## src/rtl/pupil_track_ctrl_if.sv

```systemverilog
// Frame-rate handshake between the detector pair and the pupil tracking controller.
// Box format: {flag, ymax[9:0], xmax[10:0], ymin[9:0], xmin[10:0]}.
interface pupil_track_ctrl_if;
  logic        per_frame_vsync;
  logic [42:0] eye_pos_in;
  logic [42:0] pupil_pos_in;
  logic [42:0] win_pos_out;
  logic [1:0]  track_state;
  logic [10:0] center_x;
  logic [9:0]  center_y;
  logic        center_valid;
  logic [2:0]  lost_cnt;

  modport master (
    output per_frame_vsync, eye_pos_in, pupil_pos_in,
    input  win_pos_out, track_state, center_x, center_y, center_valid, lost_cnt
  );
  modport slave (
    input  per_frame_vsync, eye_pos_in, pupil_pos_in,
    output win_pos_out, track_state, center_x, center_y, center_valid, lost_cnt
  );
endinterface

```

## src/rtl/pupil_track_ctrl.sv

```systemverilog
// Acquire/track/coast controller: picks next frame's search window and pupil centre at frame end.
// Optional PUPIL_TRACK_SMOOTH_EN averages the window on consecutive TRACK hits.
module pupil_track_ctrl #(
  parameter int IMG_HDISP = 1280,
  parameter int IMG_VDISP = 720,
  parameter int LOCK_CNT  = 3,
  parameter int LOST_MAX  = 4
)(
  input  logic             clk,
  input  logic             rst_n,
  pupil_track_ctrl_if.slave bus
);
  typedef enum logic [1:0] {IDLE = 2'd0, ACQUIRE = 2'd1, TRACK = 2'd2, COAST = 2'd3} state_t;
  typedef struct packed {
    logic        flag;
    logic [9:0]  ymax;
    logic [10:0] xmax;
    logic [9:0]  ymin;
    logic [10:0] xmin;
  } box_t;

  localparam logic [10:0] XMIN_LO = 11'd20;
  localparam logic [9:0]  YMIN_LO = 10'd32;
  localparam logic [10:0] XMAX_HI = 11'(IMG_HDISP - 21);
  localparam logic [9:0]  YMAX_HI = 10'(IMG_VDISP - 21);
  localparam logic [2:0]  LOCK_N  = 3'(LOCK_CNT);
  localparam logic [2:0]  LOST_N  = 3'(LOST_MAX);

  // Keeps the downstream +20/-32 window expansion from wrapping.
  function automatic box_t clamp_box(input box_t b);
    box_t c;
    c = b;
    if (b.xmin < XMIN_LO) c.xmin = XMIN_LO;
    if (b.ymin < YMIN_LO) c.ymin = YMIN_LO;
    if (b.xmax > XMAX_HI) c.xmax = XMAX_HI;
    if (b.ymax > YMAX_HI) c.ymax = YMAX_HI;
    return c;
  endfunction

`ifdef PUPIL_TRACK_SMOOTH_EN
  function automatic box_t avg_box(input box_t o, input box_t n);
    box_t a;
    a.flag = n.flag;
    a.xmin = 11'(({1'b0, o.xmin} + {1'b0, n.xmin}) >> 1);
    a.xmax = 11'(({1'b0, o.xmax} + {1'b0, n.xmax}) >> 1);
    a.ymin = 10'(({1'b0, o.ymin} + {1'b0, n.ymin}) >> 1);
    a.ymax = 10'(({1'b0, o.ymax} + {1'b0, n.ymax}) >> 1);
    return a;
  endfunction
`endif

  state_t      state;
  box_t        win_q, eye, pupil, eye_win, pupil_win;
  logic        vsync_r, smp, hit, valid;
  logic [2:0]  hit_cnt, lost;
  logic [10:0] cx, cx_next;
  logic [9:0]  cy, cy_next;

  assign eye   = bus.eye_pos_in;
  assign pupil = bus.pupil_pos_in;
  assign hit   = pupil.flag && (pupil.xmax >= pupil.xmin) && (pupil.ymax >= pupil.ymin);
  assign eye_win = clamp_box(eye);

  always_comb begin
    pupil_win = clamp_box(pupil);
`ifdef PUPIL_TRACK_SMOOTH_EN
    if (state == TRACK) pupil_win = clamp_box(avg_box(win_q, pupil));
`endif
  end

  assign cx_next = 11'(({1'b0, pupil_win.xmin} + {1'b0, pupil_win.xmax}) >> 1);
  assign cy_next = 10'(({1'b0, pupil_win.ymin} + {1'b0, pupil_win.ymax}) >> 1);

  // smp is the registered frame-end pulse; every update waits for it so the window is frozen mid-frame.
  always_ff @(posedge clk or negedge rst_n) begin
    if (!rst_n) begin
      vsync_r <= 1'b0;
      smp     <= 1'b0;
      state   <= IDLE;
      hit_cnt <= '0;
      lost    <= '0;
      win_q   <= '0;
      cx      <= '0;
      cy      <= '0;
      valid   <= 1'b0;
    end else begin
      vsync_r <= bus.per_frame_vsync;
      smp     <= vsync_r & ~bus.per_frame_vsync;
      if (smp) begin
        case (state)
          IDLE: begin
            state   <= ACQUIRE;
            hit_cnt <= '0;
            win_q   <= eye_win;
          end
          ACQUIRE: begin
            if (hit) begin
              hit_cnt <= hit_cnt + 3'd1;
              if (hit_cnt + 3'd1 == LOCK_N) begin
                state <= TRACK;
                win_q <= pupil_win;
                cx    <= cx_next;
                cy    <= cy_next;
                valid <= 1'b1;
              end else begin
                win_q <= eye_win;
              end
            end else begin
              hit_cnt <= '0;
              win_q   <= eye_win;
            end
          end
          TRACK: begin
            if (hit) begin
              win_q <= pupil_win;
              cx    <= cx_next;
              cy    <= cy_next;
              lost  <= '0;
            end else begin
              state <= COAST;
              lost  <= 3'd1;
            end
          end
          COAST: begin
            if (hit) begin
              state <= TRACK;
              lost  <= '0;
              win_q <= pupil_win;
              cx    <= cx_next;
              cy    <= cy_next;
            end else if (lost == LOST_N) begin
              state   <= ACQUIRE;
              lost    <= '0;
              hit_cnt <= '0;
              valid   <= 1'b0;
              win_q   <= eye_win;
            end else begin
              lost <= lost + 3'd1;
            end
          end
        endcase
      end
    end
  end

  assign bus.win_pos_out  = win_q;
  assign bus.track_state  = state;
  assign bus.center_x     = cx;
  assign bus.center_y     = cy;
  assign bus.center_valid = valid;
  assign bus.lost_cnt     = lost;
endmodule

```

## src/flat_wrapper.sv

```systemverilog
// flat-port wrapper written by rule: the top's interface ports become plain ports
module pupil_track_ctrl_flat 
#(
  parameter int IMG_HDISP = 1280,
  parameter int IMG_VDISP = 720,
  parameter int LOCK_CNT  = 3,
  parameter int LOST_MAX  = 4
)
  (clk, rst_n, bus_per_frame_vsync, bus_eye_pos_in, bus_pupil_pos_in, bus_win_pos_out, bus_track_state, bus_center_x, bus_center_y, bus_center_valid, bus_lost_cnt);
  pupil_track_ctrl_if bus_i ();
  input  logic clk;
  input  logic rst_n;
  input wire logic [$bits(bus_i.per_frame_vsync)-1:0] bus_per_frame_vsync;
  input wire logic [$bits(bus_i.eye_pos_in)-1:0] bus_eye_pos_in;
  input wire logic [$bits(bus_i.pupil_pos_in)-1:0] bus_pupil_pos_in;
  output wire logic [$bits(bus_i.win_pos_out)-1:0] bus_win_pos_out;
  output wire logic [$bits(bus_i.track_state)-1:0] bus_track_state;
  output wire logic [$bits(bus_i.center_x)-1:0] bus_center_x;
  output wire logic [$bits(bus_i.center_y)-1:0] bus_center_y;
  output wire logic [$bits(bus_i.center_valid)-1:0] bus_center_valid;
  output wire logic [$bits(bus_i.lost_cnt)-1:0] bus_lost_cnt;
  assign bus_i.per_frame_vsync = bus_per_frame_vsync;
  assign bus_i.eye_pos_in = bus_eye_pos_in;
  assign bus_i.pupil_pos_in = bus_pupil_pos_in;
  assign bus_win_pos_out = bus_i.win_pos_out;
  assign bus_track_state = bus_i.track_state;
  assign bus_center_x = bus_i.center_x;
  assign bus_center_y = bus_i.center_y;
  assign bus_center_valid = bus_i.center_valid;
  assign bus_lost_cnt = bus_i.lost_cnt;
  pupil_track_ctrl #(.IMG_HDISP(IMG_HDISP), .IMG_VDISP(IMG_VDISP), .LOCK_CNT(LOCK_CNT), .LOST_MAX(LOST_MAX)) u_core (.clk(clk), .rst_n(rst_n), .bus(bus_i));
endmodule
```

## config.mk

```make
export PLATFORM = ihp-sg13g2
export DESIGN_NAME = pupil_track_ctrl_flat
export DESIGN_NICKNAME = d
export VERILOG_FILES = /design/src/rtl/pupil_track_ctrl_if.sv /design/src/rtl/pupil_track_ctrl.sv /design/src/flat_wrapper.sv
export SDC_FILE = /design/constraint.sdc
export NUM_CORES = 1
export LEC_CHECK = 0
export BUFFER_PORTS_ARGS = -buffer_cell sg13g2_buf_1
export CAP_MARGIN = 15
export CELL_PAD_IN_SITES_DETAIL_PLACEMENT = 1
export CELL_PAD_IN_SITES_GLOBAL_PLACEMENT = 1
export CORE_ASPECT_RATIO = 1.4
export CORE_UTILIZATION = 40
export CTS_BUF_LIST = sg13g2_buf_8
export DETAILED_ROUTE_END_ITERATION = 7
export PLACE_DENSITY = 0.79
export SETUP_SLACK_MARGIN = 0.15
export SLEW_MARGIN = 20
export SYNTH_ARGS = -nofsm -noshare
export SYNTH_HDL_FRONTEND = slang
export SYNTH_SLANG_ARGS = --single-unit
```

## constraint.sdc

```tcl
create_clock -name clk -period 2.2 [get_ports clk]
set_input_delay 0.44 -clock clk [delete_from_list [all_inputs] [get_ports clk]]
set_output_delay 0.44 -clock clk [all_outputs]
set_load 0.005 [all_outputs]
```

Word-level counts from Yosys, hierarchy flattened

Index checks and enable logic that the tools add are counted.

Bits in registers: 75
Input bits: 89
Output and inout port bits: 70

Add/sub/neg operators: 4
Magnitude comparators: 10
Eq/ne operators: 13
Muxes and demuxes: 41
Bitwise gates (word level): 2
Reduce and logical (&&, ||, !) cells: 14

Operators with widths:

| operator                                                     | count |
|---|---|
| two-way mux 43 bit                                           | 5 |
| case mux 43 bit (4 select lines)                             | 1 |
| two-way mux 11 bit                                           | 7 |
| two-way mux 10 bit                                           | 7 |
| > comparator 11 bit (second input constant)                  | 2 |
| less-than comparator 11 x 5 -> 1 bit (second input constant) | 2 |
| case mux 11 bit (2 select lines)                             | 1 |
| > comparator 10 bit (second input constant)                  | 2 |
| less-than comparator 10 x 6 -> 1 bit (second input constant) | 2 |
| case mux 10 bit (2 select lines)                             | 1 |
| two-way mux 3 bit                                            | 5 |
| adder 11 x 11 -> 12 bit                                      | 1 |
| adder 10 x 10 -> 11 bit                                      | 1 |
| >= comparator 11 bit                                         | 1 |
| >= comparator 10 bit                                         | 1 |
| two-way mux 2 bit                                            | 5 |
| != test 2 x 1 -> 1 bit (second input constant)               | 5 |
| AND reduction 5 bit                                          | 2 |
| case mux 3 bit (3 select lines)                              | 1 |
| case mux 2 bit (4 select lines)                              | 1 |
| adder 3 x 1 -> 3 bit (second input constant)                 | 2 |
| case mux 3 bit (2 select lines)                              | 1 |
| AND reduction 6 bit                                          | 1 |
| nonzero test 2 bit                                           | 3 |
| other kinds (17)                                             | 24 |

Depth between registers and ports, before layout

Gate-level depths: netlist of run 1.

Depth after elaboration: 6
Gate-level depth with buffers: 14
Depth with buffers taken out: 10

Worst setup path after synthesis of run 1

No wires, ideal clock.

Path kind: in2reg
From: input bus_pupil_pos_in[0]
To: register u_core.win_q, in the netlist u_core.bus.win_pos_out[23]
Setup time: 0.122 ns
Data arrival time: 1.979 ns
Slack: 0.100 ns
Cell stages on the path: 13
Path buffers: 3
Cells stage by stage: buf_8 > nor2b_1 > a21oi_1 > a221oi_1 > nor4_1 > or4_1 > o21ai_1 > nor3_2 > o21ai_1 > buf_8 > buf_8 > mux2_1 > mux2_1

Word-level cells in the longest chain between the ends: 5

RTL lines:

| element                                                                 | line                    | source |
|---|---|---|
| start, declared                                                         | flat_wrapper.sv:15      | `input wire logic [$bits(bus_i.pupil_pos_in)-1:0] bus_pupil_pos_in;` |
| >= comparator 11 bit (*)                                                | pupil_track_ctrl.sv:61  | `assign hit = pupil.flag && (pupil.xmax >= pupil.xmin) && (pupil.ymax >= pupil.ymin);` |
| logical AND 1 bit (*) (2 in series)                                     | pupil_track_ctrl.sv:61  |  |
| two-way mux 43 bit (tied with other cells)                              | pupil_track_ctrl.sv:125 | `if (hit) begin` |
| case mux 43 bit (4 select lines) or AND reduction 3 bit (tied branches) | --                      |  |
| end signal, assigned                                                    | pupil_track_ctrl.sv:94  | `win_q <= eye_win;` |
| end signal, assigned                                                    | pupil_track_ctrl.sv:101 | `win_q <= pupil_win;` |
| end signal, assigned                                                    | pupil_track_ctrl.sv:128 | `win_q <= pupil_win;` |
| end, declared                                                           | pupil_track_ctrl.sv:53  | `box_t win_q, eye, pupil, eye_win, pupil_win;` |

Every way passes the cells marked *; elsewhere a longest branch is shown, timed or not.
A chain may end at the register's enable or synchronous reset.

Worst setup path after layout of run 1

From: input bus_pupil_pos_in[41]
To: register u_core.cy[5] (netlist: u_core.bus.center_y[5])

Word-level cells in the longest chain between the ends: 6

RTL lines:

| element                          | line                    | source |
|---|---|---|
| > comparator 10 bit              | pupil_track_ctrl.sv:36  | `if (b.ymax > YMAX_HI) c.ymax = YMAX_HI;` |
| two-way mux 10 bit               | pupil_track_ctrl.sv:36  |  |
| adder 10 x 10 -> 11 bit          | pupil_track_ctrl.sv:72  | `assign cy_next = 10'(({1'b0, pupil_win.ymin} + {1'b0, pupil_win.ymax}) >> 1);` |
| two-way mux 10 bit               | pupil_track_ctrl.sv:99  | `if (hit_cnt + 3'd1 == LOCK_N) begin` |
| two-way mux 10 bit               | pupil_track_ctrl.sv:97  | `if (hit) begin` |
| case mux 10 bit (2 select lines) | pupil_track_ctrl.sv:90  | `case (state)` |
| end signal, assigned             | pupil_track_ctrl.sv:103 | `cy <= cy_next;` |
| end signal, assigned             | pupil_track_ctrl.sv:117 | `cy <= cy_next;` |
| end signal, assigned             | pupil_track_ctrl.sv:130 | `cy <= cy_next;` |
| end, declared                    | pupil_track_ctrl.sv:57  | `logic [9:0] cy, cy_next;` |

Parallel ways exist; a longest one is shown, timed or not. The select of a mux whose other input is x is not followed.

==> flow_metrics.py, run 1 <==
metrics = {
    "yosys": {
        "yosysTopAreaCell": "sg13g2_dfrbpq_1",
        "syn-cell-area_mm2": 0.0112,
        "synth.yosys.warnings": 1,
        "yosys-top-cells-area": "sg13g2_dfrbpq_1 (33%), sg13g2_mux2_1 (12%), sg13g2_o21ai_1 (6.8%)",
        "synth_cell_count_leaders": "sg13g2_nand2_1 (88), sg13g2_o21ai_1 (84), sg13g2_dfrbpq_1 (75)",
        "synthMostInstantiatedCell": "sg13g2_nand2_1",
        "synth-seq-cells": 75,
        "seq_area_frac_synth": 0.328,
        "dominantRegCellSynth": "sg13g2_dfrbpq_1",
        "synth_area_per_cell_um2": 14.2,
        "yosys.cell_types.count": 36,
        "top_cell_type_s_share_of_synthesized_area": 0.328,
        "syn_inst": 788,
        "syn-num-nets": 877,
    },
    "place": {
        "dp.final_hpwl_um": 26500,
        "placed_inst_area_mm2": 0.0133,
        "placement.io_buffers": 158,
        "globalplace.congestion": 0.557,
    },
    "power": {
        "power.share.sequential": 0.508,
        "fraction_of_power_consumed_by_the_clock_network": 0.168,
        "total_switching_power_mw": 1.51,
        "peakVddDrop_mv": 4.97,
        "comb_power_share": 0.325,
        "cell_internal_pwr_mw": 4.21,
        "leakage_power_summed_over_all_cells_nw": 775,
        "power_density_mw_per_mm2": 388,
        "netSwitchingFraction": 0.264,
    },
    "cts": {
        "numClockSinks": 75,
        "clock_tree.buffer_depth": 2,
        "cts.htree.levels": 4,
        "cts_inserted_buffers": 17,
        "ctsRootBufferMaster": "sg13g2_buf_8",
        "tritoncts": "built",
        "clk_transition_reported_paths_ns": 0.03,
        "clock_latency_ns": 0.23,
    },
    "drt": {
        "antenna_violating_nets_post_route": 0,
        "routed-wl-metal4_um": 1770,
        "wirelength_routed_um": 33400,
        "drc": 0,
        "wl_per_cell_um": 29.3,
        "firstDrtPassIters": 5,
        "drt_iter0_drc": 445,
        "vias_per_cell": 6.14,
        "vias": 7000,
        "route.metal3.wl_um": 12400,
        "route.layer.metal2.wl_um": 19300,
    },
    "grt": {
        "grt_antenna_before_repair": 0,
        "metal3_usage": 0.136,
        "gr-max-usage-layer": "Metal2",
        "grt_util_metal4": 0.00293,
        "grt_pass1_vias": 6753,
        "globalRoute.totalOverflow": 0,
        "gr-usage-metal2": 0.288,
        "global_route.usage.total": 0.103,
        "grt_max_degree": 17,
        "grt_pass1_wl_um": 47900,
    },
    "outcome": {
        "failed_checks": "max-fanout violations",
        "run_status": "finished, violations left",
    },
    "die": {
        "ioPinCount": 159,
        "tapCellCount": 0,
        "die_area_mm2": 0.0412,
        "start_util": 0.404,
        "fp-row-count": 52,
        "core_mm2": 0.0277,
        "die_h_um": 233,
        "dieWidth_um": 177,
    },
    "final_layout": {
        "area_growth_syn_to_layout_pct": 31.6,
        "drive_gt1_frac": 0.127,
        "finish.utilization": 0.532,
        "diodes": 0,
        "finalNetCount": 1226,
        "layout.cell_area.non_filler_mm2": 0.0148,
    },
    "min_path": {
        "hp-class": "flop to flop",
    },
    "setup_path": {
        "critical_path_peak_fanout": 3,
        "cp.arrival_ns": 2.21,
        "worst_setup_path_end_kind": "flop",
        "required_ns": 2.31,
        "path_class": "input port to flop",
        "critical_path.startpoint_type": "input port",
    },
    "timing": {
        "final.min_clock_period_ns": 2.11,
        "slew-limit-headroom": 0.820,
        "grt_setup_unrepaired": "true",
        "tightestPinTransition_ns": 0.452,
        "setup-tns-final_ns": 0,
        "drv_fanout": 1,
        "final.period_utilization": 0.958,
        "clock-skew-final_ns": 0.00546,
        "timing.fmax_ghz": 0.475,
        "number_of_hold_violations_in_the_final_report": 0,
        "setup_viol": 0,
        "drv_slew": 0,
    },
    "run": {
        "cap_violations": 0,
    },
}
-- registers in the layout, indices dropped and copies added (netlist names) --
name	cells
u_core.bus.center_valid	1
u_core.bus.center_x	11
u_core.bus.center_y	10
u_core.bus.lost_cnt	3
u_core.bus.track_state	2
u_core.bus.win_pos_out	43
u_core.hit_cnt	3
u_core.smp	1
u_core.vsync_r	1
-- layout make-up --
class | count | area (um2)
Sequential cell | 75 | 3670
Timing Repair Buffer | 402 | 3850
Clock buffer | 17 | 401
Clock inverter | 5 | 27.2
Fill cell | 2065 | 13000
Inverter | 31 | 171
Multi-Input combinational cell | 610 | 6640
-- cell families (layout without fill, tap and decap cells) --
| family | after synthesis | after routing | synth area share |
|---|---|---|---|
| simple gates | 331 | 331 | 0.265 |
| compound gates | 183 | 183 | 0.164 |
| buf+inv | 103 | 455 | 0.0951 |
| flops | 75 | 75 | 0.328 |
| mux | 74 | 74 | 0.120 |
| xor+xnor | 22 | 22 | 0.0285 |
-- final timing paths --
kind                                 startpoint                         end  slack, ns  cells past startpoint
hold / removal                   u_core.vsync_r                  u_core.smp       0.26                      1
setup reg to reg              u_core.hit_cnt[0]      u_core.bus.center_x[6]       0.75                      8
setup / recovery           bus_pupil_pos_in[41]      u_core.bus.center_y[5]       0.09                     21
hold reg to reg                  u_core.vsync_r                  u_core.smp       0.26                      1
max in group asynchronous                 rst_n   u_core.bus.win_pos_out[4]       1.05                      3
min in group asynchronous                 rst_n  u_core.bus.win_pos_out[37]       0.60                      1
-- critical path, stage by stage --
cell and delay, ns:
sg13g2_buf_1 0.08, sg13g2_buf_8 0.09, sg13g2_o21ai_1 0.04, sg13g2_buf_2 0.12
sg13g2_buf_1 0.09, sg13g2_buf_1 0.09, sg13g2_buf_1 0.08, sg13g2_buf_1 0.09
sg13g2_buf_1 0.09, sg13g2_buf_1 0.07, sg13g2_buf_1 0.07, sg13g2_buf_1 0.08
sg13g2_buf_1 0.07, sg13g2_buf_1 0.06, sg13g2_buf_1 0.06, sg13g2_buf_1 0.07
sg13g2_buf_1 0.07, sg13g2_nand2_1 0.14, sg13g2_xnor2_1 0.14, sg13g2_xnor2_1 0.10
sg13g2_a21oi_1 0.07
-- cells in the final DEF (no fill, tap or decap), types with 3 or more instances in the layout --
| cell | instances |
|---|---|
| sg13g2_and4_1 | 6 |
| sg13g2_nand2b_1 | 40 |
| sg13g2_mux2_1 | 74 |
| sg13g2_and3_1 | 4 |
| sg13g2_buf_8 | 42 |
| sg13g2_nand2_1 | 69 |
| sg13g2_nor2_1 | 49 |
| sg13g2_buf_4 | 4 |
| sg13g2_nor4_1 | 7 |
| sg13g2_and3_2 | 3 |
| sg13g2_a21oi_1 | 42 |
| sg13g2_inv_1 | 35 |
| sg13g2_nand3b_1 | 3 |
| sg13g2_or3_1 | 7 |
| sg13g2_a21o_1 | 21 |
| sg13g2_nand2_2 | 21 |
| sg13g2_nor2b_1 | 17 |
| sg13g2_buf_2 | 40 |
| sg13g2_nand3_1 | 27 |
| sg13g2_buf_1 | 322 |
| sg13g2_nor2b_2 | 4 |
| sg13g2_or2_1 | 19 |
| sg13g2_and2_1 | 17 |
| sg13g2_or4_1 | 7 |
| sg13g2_nor3_1 | 7 |
| sg13g2_a221oi_1 | 13 |
| sg13g2_a21oi_2 | 7 |
| sg13g2_nor4_2 | 4 |
| sg13g2_a22oi_1 | 14 |
| sg13g2_nand4_1 | 14 |
| sg13g2_xnor2_1 | 20 |
| sg13g2_dfrbpq_1 | 75 |
| sg13g2_nor3_2 | 3 |
| sg13g2_buf_16 | 11 |
| sg13g2_o21ai_1 | 84 |
-- what timing repair did --
| item | CTS | global route |
|---|---|---|
| hold endpoints to repair | 0 | 0 |
| hold buffers | 0 | 0 |
| gates cloned | 0 | 0 |
| setup endpoints to repair | 51 | 69 |
| setup buffers | 7 | 45 |
| resized for setup | 22 | 76 |
| pin swaps | 13 | 44 |
-- stage by stage --
step	total power [mW]	std cells	setup slack, ns	hold slack, ns
after floorplan	3.81	788	0.152	0.243
after global placement	4.56	1066	-0.160	0.249
after detailed placement	4.61	1066	-0.239	0.260
after CTS	5.61	1095	0.140	0.268
after global routing	6.04	1140	0.0225	0.276
final	5.73	1140	0.0931	0.263
-- power by group through the flow --
stage / sequential (mW) / clock [mW] / combinational [mW]
finish: 2.91 / 0.960 / 1.86
global route: 2.96 / 1.04 / 2.05
CTS: 2.89 / 0.972 / 1.75
detailed placement: 2.91 / 0 / 1.70
global placement: 2.90 / 0 / 1.66
floorplan: 2.86 / 0 / 0.950
-- layer usage --
metal   vias up  part of all wire
Metal5        -                 0
Metal4        0             0.053
Metal3      263              0.37
Metal2     3249              0.58
Metal1     3488                 -
No activity file was read; power rests on OpenSTA's default activity.
==> run 2, diff against run 1 <==
Settings changed: CORE_MARGIN from default to 30.
==> run 2 against run 1 <==
Against the previous run: the run still ends with max-fanout violations unresolved; core utilization fell by 0.99 points; clock skew decreased by 0.0015 ns; clock-buffer cell count did not move; register-to-register slack worse by 0.06 ns; wire length is 5.7% higher; cell count decreased by 0.96%; critical path type unchanged; critical endpoint is now u_core.bus.win_pos_out[10].
==> flow_metrics.py, run 2 (synthesis gave the netlist of run 1 again) <==
metrics = {
    "outcome": {
        "run_status": "finished, violations left",
        "failed_checks": "max-fanout violations",
    },
    "timing": {
        "number_of_hold_violations_in_the_final_report": 0,
        "final.min_clock_period_ns": 2.16,
        "clock-skew-final_ns": 0.00398,
        "timing.fmax_ghz": 0.463,
        "setup_viol": 0,
        "final.period_utilization": 0.981,
        "slew-limit-headroom": 0.761,
        "grt_setup_unrepaired": "true",
        "drv_slew": 0,
        "tightestPinTransition_ns": 0.599,
        "drv_fanout": 1,
    },
    "die": {
        "tapCellCount": 0,
        "fp-row-count": 52,
        "ioPinCount": 159,
        "dieWidth_um": 202,
        "die_area_mm2": 0.0520,
        "die_h_um": 258,
        "start_util": 0.404,
        "core_mm2": 0.0277,
    },
    "power": {
        "fin_total_pwr_mw": 5.77,
        "peakVddDrop_mv": 6.91,
        "leakage_power_summed_over_all_cells_nw": 797,
        "power_density_mw_per_mm2": 399,
    },
    "setup_path": {
        "required_ns": 2.31,
        "path_class": "input port to flop",
        "critical_path.startpoint_type": "input port",
        "worst_setup_path_end_kind": "flop",
        "critical_path_peak_fanout": 8,
        "cp.arrival_ns": 2.26,
    },
    "drt": {
        "wirelength_routed_um": 35300,
        "route.layer.metal2.wl_um": 20300,
        "routed-wl-metal4_um": 1450,
        "vias": 6977,
        "firstDrtPassIters": 5,
        "wl_per_cell_um": 31.3,
        "antenna_violating_nets_post_route": 0,
        "drc": 0,
        "drt_iter0_drc": 429,
        "route.metal3.wl_um": 13600,
        "vias_per_cell": 6.18,
    },
    "final_layout": {
        "seq_area_mm2": 0.00367,
        "layout.cells.most_common_list": "sg13g2_buf_1 (323), sg13g2_o21ai_1 (84), sg13g2_nand2_1 (81)",
        "finish.utilization": 0.522,
        "finalNetCount": 1215,
        "drive_gt1_frac": 0.101,
        "diodes": 0,
        "n_fill_cell": 2071,
        "layout.cell_area.non_filler_mm2": 0.0145,
        "area_growth_syn_to_layout_pct": 29.1,
        "largest_register_ff_count": 43,
        "mostFrequentLayoutCell": "sg13g2_buf_1",
        "multi_input_comb_area_mm2": 0.00657,
    },
    "grt": {
        "grt_max_degree": 17,
        "grt_antenna_before_repair": 0,
        "global_route.usage.total": 0.0897,
        "grt_pass1_wl_um": 51500,
        "grt_pass1_vias": 6934,
        "globalRoute.totalOverflow": 0,
    },
    "cts": {
        "tritoncts": "built",
        "ctsRootBufferMaster": "sg13g2_buf_8",
        "clock_tree.buffer_depth": 2,
        "cts_inserted_buffers": 17,
        "clk_transition_reported_paths_ns": 0.03,
        "numClockSinks": 75,
        "cts.htree.levels": 4,
        "clock_latency_ns": 0.23,
        "ctsHoldBuffers": 0,
    },
    "place": {
        "placed_inst_area_mm2": 0.0132,
        "dp.final_hpwl_um": 29200,
        "placement.io_buffers": 158,
        "globalplace.congestion": 0.578,
    },
    "run": {
        "cap_violations": 0,
    },
    "min_path": {
        "hp-class": "flop to flop",
    },
}
## run 2: cell count changes in the layout (fill, tap and decap cells not counted), moves of 2 or more
cell / delta
sg13g2_a21oi_2: -3
sg13g2_buf_4: +2
sg13g2_nand2b_2: -2
sg13g2_a21oi_1: +3
sg13g2_nand2_1: +12
sg13g2_nand2b_1: +2
sg13g2_buf_2: -8
sg13g2_nand2_2: -12
sg13g2_buf_8: -5
## run 2: per-layer routing
| metal | vias to the layer above | part of all wire | GRT usage |
|---|---|---|---|
| Metal1 | 3481 | - | - |
| Metal5 | - | 0 | 0 |
| Metal2 | 3271 | 0.57 | 0.252 |
| Metal3 | 225 | 0.38 | 0.119 |
| Metal4 | 0 | 0.041 | 0.00248 |
## run 2: per-stage QoR
stage                     TNS [ns]  std cells  worst slack (ns)  hold slack (ns)
final                            0       1129            0.0422            0.262
after floorplan                  0        788             0.152            0.243
after global placement       -6.47       1084            -0.133            0.249
after global routing        -0.197       1129           -0.0360            0.269
after CTS                        0       1119             0.117            0.263
after detailed placement    -10.91       1086            -0.378            0.250
## run 2: area by class of cell
class / instances / share of cell area
Timing Repair Buffer: 391 / 0.252
Sequential cell: 75 / 0.254
Multi-Input combinational cell: 610 / 0.453
Inverter: 31 / 0.0118
Clock inverter: 5 / 0.00188
Clock buffer: 17 / 0.0277
## run 2: path summary, 6_finish.rpt
path	start	end	slack [ns]	cells after the start
setup / recovery	bus_pupil_pos_in[21]	u_core.bus.win_pos_out[10]	0.04	13
min in group asynchronous	rst_n	u_core.vsync_r	0.60	1
hold reg to reg	u_core.vsync_r	u_core.smp	0.26	1
max in group asynchronous	rst_n	u_core.bus.win_pos_out[17]	1.09	3
setup reg to reg	u_core.hit_cnt[0]	u_core.bus.center_y[4]	0.69	10
hold / removal	u_core.vsync_r	u_core.smp	0.26	1
## run 2: what timing repair did
item,4_1_cts,5_1_grt
hold endpoints to repair,0,0
setup buffers,11,10
pin swaps,14,17
resized for setup,52,41
endpoints found under the setup margin,53,71
## run 2: report_power, final
group | switching (mW) | internal [mW] | total, mW
clock network | 0.410 | 0.569 | 0.980
registers | 0.224 | 2.66 | 2.89
logic | 0.920 | 0.986 | 1.91
## run 2: critical path, stage by stage
cell	delay [ns]
sg13g2_buf_16	0.06
sg13g2_nand2b_1	0.10
sg13g2_a221oi_1	0.25
sg13g2_a21o_1	0.19
sg13g2_nor4_2	0.05
sg13g2_or4_1	0.24
sg13g2_o21ai_1	0.15
sg13g2_nor3_2	0.07
sg13g2_o21ai_1	0.17
sg13g2_buf_8	0.15
sg13g2_buf_16	0.09
sg13g2_mux2_1	0.17
sg13g2_mux2_1	0.13
==> run 3, diff against run 2 <==
Settings changed: CELL_PAD_IN_SITES_DETAIL_PLACEMENT 1 to 0.
==> run 3 against run 2 <==
Against the previous run: the run still ends with max-fanout violations unresolved; die area unchanged; critical path depth up 3; core utilization down 0.079 points; worst hold slack worse by 0.0039 ns; clock power down 2%; cell count up 0.35%; first-iteration DRC count up 9.3%; maximum frequency up 3.2%; cell area down 0.15%; critical endpoint is now u_core.bus.win_pos_out[22]; largest cell class unchanged; highest routed layer unchanged.
==> flow_metrics.py, run 3 (synthesis gave the netlist of run 1 again) <==
metrics = {
    "power": {
        "power_density_mw_per_mm2": 394,
        "cell_internal_pwr_mw": 4.20,
        "comb_power_share": 0.325,
        "netSwitchingFraction": 0.262,
        "peakVddDrop_mv": 5.28,
        "power.share.sequential": 0.507,
        "total_switching_power_mw": 1.49,
        "leakage_power_summed_over_all_cells_nw": 901,
        "fraction_of_power_consumed_by_the_clock_network": 0.169,
        "fin_total_pwr_mw": 5.70,
    },
    "grt": {
        "global_route.usage.total": 0.0821,
        "grt_pass1_vias": 6643,
        "grt_antenna_before_repair": 0,
        "grt_pass1_wl_um": 47200,
        "globalRoute.totalOverflow": 0,
        "grt_max_degree": 17,
    },
    "final_layout": {
        "largest_register_ff_count": 43,
        "area_growth_syn_to_layout_pct": 28.9,
        "drive_gt1_frac": 0.108,
        "finalNetCount": 1219,
        "mostFrequentLayoutCell": "sg13g2_buf_1",
        "layout.cell_area.non_filler_mm2": 0.0145,
        "n_fill_cell": 1703,
        "layout.cells.most_common_list": "sg13g2_buf_1 (327), sg13g2_o21ai_1 (84), sg13g2_nand2_1 (77)",
        "diodes": 0,
        "layout.cells.non_filler": 1133,
    },
    "drt": {
        "wl_per_cell_um": 28.2,
        "vias_per_cell": 5.94,
        "firstDrtPassIters": 5,
        "vias": 6729,
        "drt_iter0_drc": 469,
        "antenna_violating_nets_post_route": 0,
        "drc": 0,
        "wirelength_routed_um": 32000,
    },
    "timing": {
        "tightestPinTransition_ns": 0.451,
        "fin_ws_ns": 0.109,
        "slew-limit-headroom": 0.820,
        "setup_viol": 0,
        "drv_fanout": 1,
        "drv_slew": 0,
        "clock-skew-final_ns": 0.00320,
        "number_of_hold_violations_in_the_final_report": 0,
        "timing.fmax_ghz": 0.478,
        "final.min_clock_period_ns": 2.09,
        "final.period_utilization": 0.950,
        "grt_setup_unrepaired": "true",
    },
    "cts": {
        "tritoncts": "built",
        "clock_latency_ns": 0.23,
        "cts_inserted_buffers": 17,
        "clk_transition_reported_paths_ns": 0.03,
        "numClockSinks": 75,
        "ctsRootBufferMaster": "sg13g2_buf_8",
        "clock_tree.buffer_depth": 2,
        "cts.htree.levels": 4,
        "ctsHoldBuffers": 0,
    },
    "setup_path": {
        "crit_path_cell_trace": "buf_16 -> nand2b_2 -> a221oi_1 -> a21o_1 -> nor4_2 -> or4_1 -> o21ai_1 -> nor3_2 -> buf_2 -> o21ai_1 -> buf_8 -> buf_8 -> buf_16 -> buf_8 -> nand2_2 -> o21ai_1",
        "worst-r2r-cell-count": 10,
        "path_class": "input port to flop",
        "reg2reg_slack_ns": 0.76,
        "max_stage_delay_ns": 0.23,
        "critical_path.startpoint_type": "input port",
        "r2r-start": "u_core.hit_cnt[0]",
        "critical_path_peak_fanout": 8,
        "critical_path.reg2reg.endpoint": "u_core.bus.center_y[4]",
        "worst_path_max_delay_cell": "sg13g2_or4_1",
        "required_ns": 2.29,
        "worst_setup_path_end_kind": "flop",
        "cp.arrival_ns": 2.18,
    },
    "die": {
        "die_h_um": 258,
        "tapCellCount": 0,
        "core_mm2": 0.0277,
        "fp-row-count": 52,
        "dieWidth_um": 202,
        "ioPinCount": 159,
        "die_area_mm2": 0.0520,
        "start_util": 0.404,
    },
    "outcome": {
        "run_status": "finished, violations left",
        "failed_checks": "max-fanout violations",
    },
    "place": {
        "placement.io_buffers": 158,
        "globalplace.congestion": 0.578,
        "dp.final_hpwl_um": 26900,
        "dp.cells": 1086,
        "placed_inst_area_mm2": 0.0132,
        "place_ws_ns": -0.383,
    },
    "min_path": {
        "hold_path_startpoint": "u_core.vsync_r",
        "hp-class": "flop to flop",
        "min_delay_path_depth": 1,
        "endpoint_worst_hold": "u_core.smp",
    },
    "run": {
        "cap_violations": 0,
    },
}
==> run 3: changes by cell type in the layout (fill, tap and decap cells not counted), sizes merged <==
cell	before	now
buf	408	412
==> run 3: stage by stage <==
stage,utilization,setup TNS [ns],hold slack (ns)
2_1_floorplan,-,0,0.243
3_3_place_gp,0.476,-6.47,0.249
3_5_place_dp,0.476,-10.36,0.247
4_1_cts,0.511,0,0.257
5_1_grt,0.521,-0.171,0.263
6_report,0.521,0,0.258
==> run 3: worst max-delay path by stage <==
| stage | cells after the start | end | startpoint | slack [ns] |
|---|---|---|---|---|
| 4_1_cts | 16 | u_core.bus.win_pos_out[15] | bus_pupil_pos_in[21] | 0.11 |
| 2_1_floorplan | 13 | u_core.bus.win_pos_out[23] | bus_pupil_pos_in[21] | 0.15 |
| 6_report | 16 | u_core.bus.win_pos_out[22] | bus_pupil_pos_in[21] | 0.11 |
| 5_1_grt | 15 | u_core.bus.win_pos_out[40] | bus_pupil_pos_in[21] | -0.02 |
| 3_3_place_gp | 12 | u_core.bus.win_pos_out[19] | bus_pupil_pos_in[21] | -0.13 |
| 3_5_place_dp | 14 | u_core.bus.win_pos_out[7] | bus_pupil_pos_in[21] | -0.38 |
==> run 3: repair_timing <==
item,CTS,global route
setup buffers,13,12
resized for setup,46,45
pin swaps,13,32
setup endpoints to repair,52,71
==> run 3: worst max-delay path: cells and delay by family <==
kind,cells,cell delay [ns]
buf+inv,6,0.50
simple gates,5,0.51
compound gates,5,0.74
==> run 3: per-layer routing <==
metal	vias up	wire length [um]	GRT usage	share of wire
Metal1	3484	-	-	-
Metal2	3071	17900	0.221	0.56
Metal3	174	13000	0.117	0.40
Metal4	0	1190	0.00154	0.037
Metal5	-	0	0	0
==> run 3: area by class of cell <==
cell class | instances | area [um2] | share of cell area
Timing Repair Buffer | 395 | 3590 | 0.248
Inverter | 31 | 172 | 0.0119
Clock buffer | 17 | 401 | 0.0277
Clock inverter | 5 | 27.2 | 0.00188
Sequential cell | 75 | 3670 | 0.254
Multi-Input combinational cell | 610 | 6600 | 0.456
==> run 3: power by group through the flow <==
stage / Clock (mW) / Sequential (mW) / Combinational (mW)
2_1_floorplan: 0 / 2.86 / 0.950
3_3_place_gp: 0 / 2.89 / 1.68
3_5_place_dp: 0 / 2.90 / 1.70
4_1_cts: 0.978 / 2.89 / 1.85
5_1_grt: 1.03 / 2.94 / 2.06
6_report: 0.961 / 2.89 / 1.85
